<file path="src/rtl/mux_4to2_sched.sv">
// Round-robin 4-to-2 lane scheduler: four buffered input lanes
// share two registered 8-bit output pairs (lanes 0/1 and 2/3).

module mux_4to2_sched_arb (
   input  logic [1:0] i_elig,
   input  logic       i_ptr,
   output logic       o_gnt,
   output logic       o_sel
);

   always_comb begin
      o_gnt = |i_elig;
      o_sel = 1'b0;
      case (i_elig)
         2'b11:   o_sel = i_ptr;
         2'b10:   o_sel = 1'b1;
         default: o_sel = 1'b0;
      endcase
   end

endmodule

module mux_4to2_sched #(
   parameter int DATA_W = 8
) (
   input  logic              clk_2f,
   input  logic              reset,
   input  logic              enable,
   input  logic [3:0]        lane_mask,
   input  logic [DATA_W-1:0] in0,
   input  logic [DATA_W-1:0] in1,
   input  logic [DATA_W-1:0] in2,
   input  logic [DATA_W-1:0] in3,
   input  logic              valid_bit0,
   input  logic              valid_bit1,
   input  logic              valid_bit2,
   input  logic              valid_bit3,
   output logic              ready0,
   output logic              ready1,
   output logic              ready2,
   output logic              ready3,
   output logic [DATA_W-1:0] data_out1,
   output logic [DATA_W-1:0] data_out2,
   output logic              valid_bit_out1,
   output logic              valid_bit_out2,
   output logic              sel_out1,
   output logic              sel_out2,
   output logic              idle
);

   logic [DATA_W-1:0] w_in [4];
   logic [3:0]        w_vld;
   logic [3:0]        w_elig;
   logic [3:0]        w_cap;
   logic [3:0]        w_clr;
   logic [1:0]        w_gnt;
   logic [1:0]        w_gsel;
   logic [DATA_W-1:0] w_gdata [2];

   logic [3:0]        r_full;
   logic [DATA_W-1:0] r_hold [4];
   logic [1:0]        r_ptr;
   logic [DATA_W-1:0] r_dout [2];
   logic [1:0]        r_vout;
   logic [1:0]        r_sel;

   assign w_in[0] = in0;
   assign w_in[1] = in1;
   assign w_in[2] = in2;
   assign w_in[3] = in3;
   assign w_vld   = {valid_bit3, valid_bit2,
                     valid_bit1, valid_bit0};

   // Capture only into an empty slot, so capture and grant never collide.
   assign w_cap  = w_vld & ~r_full;
   assign w_elig = r_full & ~lane_mask & {4{enable}};

   for (genvar p = 0; p < 2; p++) begin : g_pair
      mux_4to2_sched_arb u_arb (
         .i_elig (w_elig[2*p+1 -: 2]),
         .i_ptr  (r_ptr[p]),
         .o_gnt  (w_gnt[p]),
         .o_sel  (w_gsel[p])
      );

      assign w_clr[2*p]   = w_gnt[p] & ~w_gsel[p];
      assign w_clr[2*p+1] = w_gnt[p] &  w_gsel[p];
      assign w_gdata[p]   = w_gsel[p] ? r_hold[2*p+1]
                                      : r_hold[2*p];
   end

   always_ff @(posedge clk_2f) begin
      if (reset) begin
         r_full <= '0;
         r_ptr  <= '0;
         r_vout <= '0;
         r_sel  <= '0;
         for (int i = 0; i < 4; i++) begin
            r_hold[i] <= '0;
         end
         for (int p = 0; p < 2; p++) begin
            r_dout[p] <= '0;
         end
      end else begin
         for (int i = 0; i < 4; i++) begin
            if (w_cap[i]) begin
               r_full[i] <= 1'b1;
               r_hold[i] <= w_in[i];
            end else if (w_clr[i]) begin
               r_full[i] <= 1'b0;
            end
         end
         for (int p = 0; p < 2; p++) begin
            r_vout[p] <= w_gnt[p];
            if (w_gnt[p]) begin
               r_dout[p] <= w_gdata[p];
               r_sel[p]  <= w_gsel[p];
               r_ptr[p]  <= ~w_gsel[p];
            end
         end
      end
   end

   assign ready0 = ~r_full[0];
   assign ready1 = ~r_full[1];
   assign ready2 = ~r_full[2];
   assign ready3 = ~r_full[3];

   assign data_out1      = r_dout[0];
   assign data_out2      = r_dout[1];
   assign valid_bit_out1 = r_vout[0];
   assign valid_bit_out2 = r_vout[1];
   assign sel_out1       = r_sel[0];
   assign sel_out2       = r_sel[1];

   assign idle = ~|r_full & ~|r_vout;

endmodule

</file>
<file path="config.mk">
export PLATFORM = ihp-sg13g2
export DESIGN_NAME = mux_4to2_sched
export DESIGN_NICKNAME = d
export VERILOG_FILES = /design/src/rtl/mux_4to2_sched.sv
export SDC_FILE = /design/constraint.sdc
export NUM_CORES = 1
export LEC_CHECK = 0
export ABC_AREA = 0
export BUFFER_PORTS_ARGS = -buffer_cell sg13g2_buf_2
export CORE_ASPECT_RATIO = 1.4
export CORE_MARGIN = 17
export CORE_UTILIZATION = 45
export CTS_BUF_LIST = sg13g2_buf_8
export CTS_CLUSTER_DIAMETER = 30
export DETAILED_ROUTE_END_ITERATION = 7
export GPL_ROUTABILITY_DRIVEN = 1
export PLACE_DENSITY_LB_ADDON = 0.25
export SLEW_MARGIN = 20
export SYNTH_ARGS = -nofsm -noshare
export SYNTH_HDL_FRONTEND = slang
export SYNTH_HIERARCHICAL = 1
export SYNTH_SLANG_ARGS = --single-unit
</file>
<file path="constraint.sdc">
create_clock -name clk_2f -period 2.6 [get_ports clk_2f]
set_input_delay 0.13 -clock clk_2f [delete_from_list [all_inputs] [get_ports clk_2f]]
set_output_delay 0.13 -clock clk_2f [all_outputs]
set_load 0.005 [all_outputs]
</file>
# [Word level (Yosys, flattened, before mapping)]
# Memories as Yosys holds them, arrays and structs flattened.
# Index checks and enable logic that the tools add are counted.
[word_totals] regBits=10 mem_bits_rw=48 output_inout_bits=25 word_cells=85 mem_count=2
[classes] n_eq_ne=4 n_mux=38 bitwise_logic=22 n_reduce_logical=10
[mem_list] name="r_hold" depth=4 word_bits=8 read_ports=4 rd_ports_with_merged_regs=0 wr=4 line_no="61" source="logic [DATA_W-1:0] r_hold [4];"
[mem_list] name="r_dout" depth=2 word_bits=8 read_ports=2 rd_ports_with_merged_regs=0 wr=2 line_no="63" source="logic [DATA_W-1:0] r_dout [2];"
[op_table] cell="8-bit 2-to-1 mux" count=8
[op_table] cell="1-bit 2-to-1 mux" count=28
[op_table] cell="4-bit bitwise AND" count=3
[op_table] cell="2-bit == test (second input constant)" count=4
[op_table] cell="4-bit inverter" count=2
[op_table] cell="2-bit nonzero test" count=4
[op_table] cell="1-bit inverter" count=6
[op_table] cell="1-bit OR" count=6
[op_table] cell="2-bit OR reduction" count=3
[op_table] cell="1-bit bitwise AND" count=5
[op_table] cell="1-bit one-hot mux with 2 select lines" count=2
[op_table] cell="4-bit OR reduction" count=1
[op_table] cell="1-bit zero test" count=2

# [Longest topological paths before layout]
# Gate-level depths: netlist of the first run.
[logic_depth] depth_word=9 ltp_mapped=9

# [Modules after synthesis]
# The synthesis of the first run kept the hierarchy.
[modules_own_cells] module="mux_4to2_sched" instances=1 cells_per_inst=275 area_per_inst_um2=4795.5 seq_area_each_um2=2841.4
[modules_own_cells] module="mux_4to2_sched_arb" instances=2 cells_per_inst=3 area_per_inst_um2=27.2 seq_area_each_um2=0.0

# [Least setup slack after synthesis of the first run]
# No wires, ideal clock.
[synth_path] path_kind="flip-flop to flip-flop" from="reg r_full[2]" to="mem r_dout[1][2], in the netlist r_dout[0][10]" arrival_time_ns=0.848 required_ns=2.475 setup_slack_ns=1.628 stages_incl_launch_ff=9 path_buffers=2 cell_sequence="dfrbpq_1 -> inv_1 -> nor3_1 -> nand2b_1 -> and2_1 -> buf_8 -> buf_8 -> o21ai_1 -> a21oi_1"
[synth_lines] element="start, declared" line_no="60" source="logic [3:0] r_full;"
[synth_lines] element="start signal, assigned" line_no="94" source="r_full <= '0;"
[synth_lines] element="start signal, assigned by index" line_no="107" source="r_full[i] <= 1'b1;"
[synth_lines] element="start signal, assigned by index" line_no="110" source="r_full[i] <= 1'b0;"
[synth_lines] element="end, declared" line_no="63"

==> out/metrics.cfg, run 1 <==
[place]
place_inst = 413
io_buffers = 67
gp_congestion = 0.4898
hpwl_microns = 7427
placed_area_sq_um = 5815

[critical_path]
worstPathArrival_ns = 1.38
critical_path.max_fanout = 8
cp_top_family = buffers and inverters
worstPathCellList = inv_1 > nor3_1 > and2_1 > buf_1 > buf_1 > nand2b_1 > o21ai_1 > a21oi_1
cp_num_buf_inv = 3
crit_path_end_kind = flop
slowest_delay_ns = 0.23
crit_type = flop to flop
slowest_stage = dfrbpq_1
required_ns = 2.70
startpoint_type = flop
cp_common_cell = buf_1

[drt]
wl_per_cell_microns = 21.13
drc = 0
ant_nets = 0
firstDrtPassIters = 4
vias = 2183
viasPerCell = 5.007
finalWirelength_microns = 9214
drt_first_iter_violations = 97

[cells_and_area]
final_area_sq_um = 6249
final_layout_size_suffix_gt1_share_pct = 21.33
regArea_sq_um = 2841
fin_nets = 475
insertedDiodeCount = 0
multi_input_area_sq_um = 1747
syn_to_final_growth_pct = 28.84
stdcell_count = 436
fill_cells = 551

[sta]
tns_ns = 0
whs_ns = 0.07299
drv_fanout = 1
period_needed_ns = 1.286
hold_viol = 0
rsz0062_at_grt = false
fin_crit_sh_pct = 49.45
worst_pin_slew_ns = 0.1929
setup_viol = 0
clock_skew_ns = 0.006718
fmax_mhz = 777.8
slew_violations = 0
maxSlewHeadroom_pct = 92.31

[run]
maxCapViolCount = 0

[power]
internal_power_mw = 1.829
p_sw_mw = 0.3612
p_leak_nw = 279.8
irDropWorstVdd_uv = 3877
clockPowerShare_pct = 33.7
power_per_cell_area_nw_per_um2 = 350.6
switching_share_pct = 16.48
p_seq_share_pct = 59.2
p_comb_share_pct = 7.2

[grt]
gr-usage-metal4_pct = 0.4118
grt.overflow.total = 0
grt_max_degree = 17
busiest_layer = Metal2
grt_pass1_vias = 2281
antenna_found_initial = 0
grtUsageTotal_pct = 7.084
use_metal3_pct = 10.09
grt_pass1_wl_microns = 14440
grtUsagemetal2_pct = 18.77

[synth]
syn_inst = 281
synthTopCellsByArea = dfrbpq_1 59%, a21oi_1 10%, nand2_1 9.9%, o21ai_1 6.0%, nand2b_1 4.5%
ys_ff_latch = 58
syn_area_per_cell_sq_um = 17.26
synth-seq-area-share_pct = 58.59
synth_top_flop_cell = dfrbpq_1
synth_top_area_cell = dfrbpq_1
synth_common_cells = 66 x nand2_1, 58 x dfrbpq_1, 56 x a21oi_1, 32 x o21ai_1, 24 x nand2b_1
netlist_area_sq_um = 4850
yosysMostFrequentCell = nand2_1
synth_top_area_share_pct = 58.59
synth_warnings = 5
synth.distinct_cells = 19

[floorplanning]
tap_cells = 0
initial_utilization_pct = 47.38
dieHeight_microns = 156.8
rows = 31
die_w_microns = 121.7
boundaryPins = 68
dieArea_sq_um = 19090
coreArea_sq_um = 10240

[cts]
clk_pin_slew_ns = 0.03
clkSinkCount = 58
insertion_delay_ns = 0.23
cts.repair.resized = 0
cts_buffer_depth = 2
postCtsSetupRepairBufs = 0
numCtsBuffers = 17
cts_tree = done
cts_hold_buf = 0
ctsHtreeMaxLevel = 4
clk_root_buffer_cell = buf_8

[status]
status = finished with violations
violations = fanout limit

[min_path]
hold_class = input port to flop

## layer usage
layer   wire [microns]  vias up
Metal1               -     1237
Metal2            5477      923
Metal3            3511       23
Metal4             224        0
Metal5               0        -
## cells by family after synthesis
| family | Yosys count | synth area share (%) |
|---|---|---|
| buf+inv | 20 | 5.238 |
| simple gates | 114 | 19.57 |
| compound gates | 88 | 16.46 |
| other cells | 1 | 0.1496 |
| flops | 58 | 58.59 |
## tightest hold or removal path, stage by stage
cell and delay (ns):
buf_2 0.06, nand2_1 0.03, a21oi_1 0.05
## cell type report
| class | count | share of cell area [%] |
|---|---|---|
| tie cells | 58 | 6.736 |
| flip-flops and latches | 58 | 45.47 |
| repair buffers | 89 | 12.28 |
| inverters | 6 | 0.6098 |
| clock inverters | 6 | 0.5226 |
| clock buffers | 17 | 6.417 |
| multi-input cells | 202 | 27.96 |
## power by group through the flow
| stage | Clock, mW | Sequential [mW] | Combinational, mW |
|---|---|---|---|
| floorplan | 0 | 1.30 | 0.0986 |
| global placement | 0 | 1.31 | 0.155 |
| detailed placement | 0 | 1.31 | 0.157 |
| CTS | 0.751 | 1.30 | 0.158 |
| global route | 0.791 | 1.30 | 0.178 |
| finish | 0.738 | 1.30 | 0.157 |
## layout by cell type, fill, tap and decap left out
| master | netlist | final |
|---|---|---|
| buf_2 | 6 | 67 |
| buf_1 | 0 | 22 |
| o21ai_1 | 32 | 32 |
| and2_1 | 2 | 2 |
| inv_1 | 5 | 11 |
| nor2_1 | 4 | 4 |
| nand2b_2 | 4 | 4 |
| a21oi_1 | 56 | 56 |
| nor2b_2 | 4 | 4 |
| or2_1 | 2 | 2 |
| dfrbpq_1 | 58 | 58 |
| nor3_1 | 5 | 5 |
| inv_4 | 1 | 1 |
| or4_1 | 1 | 1 |
| nand2b_1 | 24 | 24 |
| nand2_1 | 66 | 66 |
| buf_8 | 5 | 17 |
| nor2b_1 | 2 | 2 |
| tiehi | 1 | 58 |
## metrics by stage
step / setup slack, ns / utilization [%] / power [mW]
2_1_floorplan: 1.628 / - / 1.399
3_3_place_gp: 1.332 / 56.81 / 1.461
3_5_place_dp: 1.322 / 56.81 / 1.464
4_1_cts: 1.293 / 61.04 / 2.205
5_1_grt: 1.156 / 61.04 / 2.270
6_report: 1.314 / 61.04 / 2.191
## flip-flops by register name (all words and copies together), names as in the netlist
register	flops
r_full	4
r_vout	2
r_sel	2
r_hold	32
r_dout	16
r_ptr	2
## final timing paths
kind | from | end | slack [ns] | cells past startpoint
max | r_full[1] | r_dout[0][0] | 1.31 | 8
max reg2reg | r_full[1] | r_dout[0][0] | 1.31 | 8
min | in0[6] | r_hold[0][6] | 0.07 | 3
min reg2reg | r_hold[3][4] | r_hold[3][4] | 0.29 | 2
Note: power is estimated with default switching activity, not from simulation.
==> run 2: changes to the inputs <==
Clock period 2.6 ns to 1.3 ns, I/O delays scaled along.
==> out/metrics.cfg, run 2 (synthesis gave the netlist of run 1 again) <==
[critical_path]
worstPathArrival_ns = 1.28  ; -0.10 ns
r2r_cells = 7  ; -1
r2r-start = r_full[0]
ff2ff_setup_slack_ns = 0.12  ; -1.20 ns
crit_type = flop to flop
startpoint_type = flop
crit_path_end_kind = flop
required_ns = 1.40  ; -1.30 ns
critical_path.max_fanout = 8  ; unchanged
r2r_end = r_dout[0][1]

[power]
p_seq_share_pct = 58.9  ; -0.3 points
internal_power_mw = 3.669  ; +100%
irDropWorstVdd_uv = 7954  ; +110%
power_per_cell_area_nw_per_um2 = 693.5  ; +98%
clockPowerShare_pct = 33.7  ; about the same
power.total_mw = 4.401  ; +100%
p_comb_share_pct = 7.4  ; +0.2 points
switching_share_pct = 16.64  ; +0.16 points
p_sw_mw = 0.7324  ; +100%
p_leak_nw = 273.4  ; -2.3%

[cells_and_area]
stdcell_count = 443  ; +1.6%
insertedDiodeCount = 0  ; unchanged
multi_input_area_sq_um = 1747  ; unchanged
layout_common_cells = 68 x buf_2, 66 x nand2_1, 58 x dfrbpq_1, 58 x tiehi, 56 x a21oi_1
final_common_cell = buf_2
largest_reg_flops = 32  ; unchanged
top_regs = r_hold x32, r_dout x16, r_full x4
syn_to_final_growth_pct = 30.86
fill_cells = 559  ; +1.5%
regArea_sq_um = 2841  ; unchanged
final_layout_size_suffix_gt1_share_pct = 21.22  ; -0.11 points
regMostFlops = r_hold
fin_nets = 482  ; +1.5%

[grt]
grt_pass1_wl_microns = 14840  ; +2.8%
grtUsageTotal_pct = 7.299  ; +0.22 points
antenna_found_initial = 0  ; unchanged
grt_pass1_vias = 2354  ; +3.2%
grt.overflow.total = 0  ; unchanged
grt_max_degree = 17  ; unchanged

[min_path]
hold_class = input port to flop
whs_endpoint = r_hold[3][7]
min_from = in3[7]
hold_depth = 3  ; unchanged

[sta]
period_needed_ns = 1.183  ; -0.1029 ns
maxSlewHeadroom_pct = 92.80  ; +0.49 points
fmax_mhz = 845.5  ; +8.7%
drv_fanout = 1  ; unchanged
rsz0062_at_grt = false
slew_violations = 0  ; unchanged
setup_viol = 0  ; unchanged
worst_pin_slew_ns = 0.1805  ; -0.01234 ns
tns_ns = 0  ; unchanged
hold_viol = 0  ; unchanged
clock_skew_ns = 0.006145  ; -0.0005728 ns
whs_ns = 0.01157  ; -0.06142 ns
fin_crit_sh_pct = 90.98  ; +42 points

[status]
violations = fanout limit
status = finished with violations

[place]
place_inst = 415  ; +0.48%
gp_congestion = 0.4895  ; about the same
io_buffers = 67  ; unchanged
hpwl_microns = 7488  ; +0.83%

[cts]
cts_buffer_depth = 2  ; unchanged
cts_tree = done
insertion_delay_ns = 0.23  ; about the same
cts.repair.resized = 0  ; unchanged
clk_pin_slew_ns = 0.03  ; about the same
clk_root_buffer_cell = buf_8
ctsHtreeMaxLevel = 4  ; unchanged
numCtsBuffers = 17  ; unchanged
clkSinkCount = 58  ; unchanged

[drt]
finalWirelength_microns = 9379  ; +1.8%
vias = 2231  ; +2.2%
wl_per_cell_microns = 21.17  ; +0.18%
viasPerCell = 5.036  ; +0.58%
ant_nets = 0  ; unchanged
drt_first_iter_violations = 122  ; +26%
firstDrtPassIters = 6  ; +2
drc = 0  ; unchanged

[run]
maxCapViolCount = 0  ; unchanged

[floorplanning]
rows = 31  ; unchanged
dieHeight_microns = 156.8  ; unchanged
boundaryPins = 68  ; unchanged
coreArea_sq_um = 10240  ; unchanged
dieArea_sq_um = 19090  ; unchanged
tap_cells = 0  ; unchanged
die_w_microns = 121.7  ; unchanged
initial_utilization_pct = 47.38  ; unchanged

[run 2: changes by cell type in the layout (fill, tap and decap cells not counted), sizes merged]
cell | previous run | this run
buf | 106 | 108
dlygate4sd3 | 0 | 5
[run 2: timing repair]
action                                 in CTS  in global routing
endpoints found under the hold margin       1                  4
hold buffers                                1                  4
setup buffers                               0                  0
[run 2: critical path, cell delays in order (launching register included)]
cell,delay [ns]
dfrbpq_1,0.23
inv_1,0.06
nor3_1,0.16
nand2b_1,0.09
and2_1,0.15
buf_1,0.16
o21ai_1,0.13
a21oi_1,0.08
[run 2: layer usage]
| metal | global-route usage, % | vias to the layer above | wire length [microns] |
|---|---|---|---|
| Metal5 | 0 | - | 0 |
| Metal4 | 0.3391 | 0 | 313 |
| Metal2 | 20.57 | 941 | 5744 |
| Metal3 | 9.498 | 36 | 3321 |
| Metal1 | - | 1254 | - |
[run 2: cell type report]
cell class              instances  share of cell area (%)
flip-flops and latches         58                   44.77
multi-input cells             202                   27.53
repair buffers                 96                   13.64
tie cells                      58                   6.632
clock buffers                  17                   6.318
inverters                       6                  0.6003
clock inverters                 6                  0.5146
[run 2: per-stage QoR]
step / cell area (sq um) / worst slack [ns] / util [%]
global route: 6347 / 0.006288 / 62.00
floorplan: 5264 / 0.3276 / -
global placement: 5831 / 0.1769 / 56.97
detailed placement: 5831 / 0.1131 / 56.97
CTS: 6281 / 0.1014 / 61.36
finish: 6347 / 0.1173 / 62.00
[run 2: power by group through the flow]
stage / combinational (mW) / sequential (mW) / clock [mW]
finish: 0.327 / 2.59 / 1.48
CTS: 0.321 / 2.59 / 1.51
global placement: 0.313 / 2.61 / 0
detailed placement: 0.318 / 2.61 / 0
global route: 0.370 / 2.60 / 1.59
floorplan: 0.197 / 2.60 / 0
[run 2: how the worst max path moves through the flow]
stage / startpoint / end / cells past startpoint
floorplan: r_full[2] / r_dout[0][10] / 8
global placement: r_full[0] / r_dout[0][1] / 7
detailed placement: r_full[0] / r_dout[0][1] / 7
CTS: r_full[0] / r_dout[0][1] / 7
global route: r_full[1] / r_dout[0][1] / 7
finish: r_full[0] / r_dout[0][1] / 7
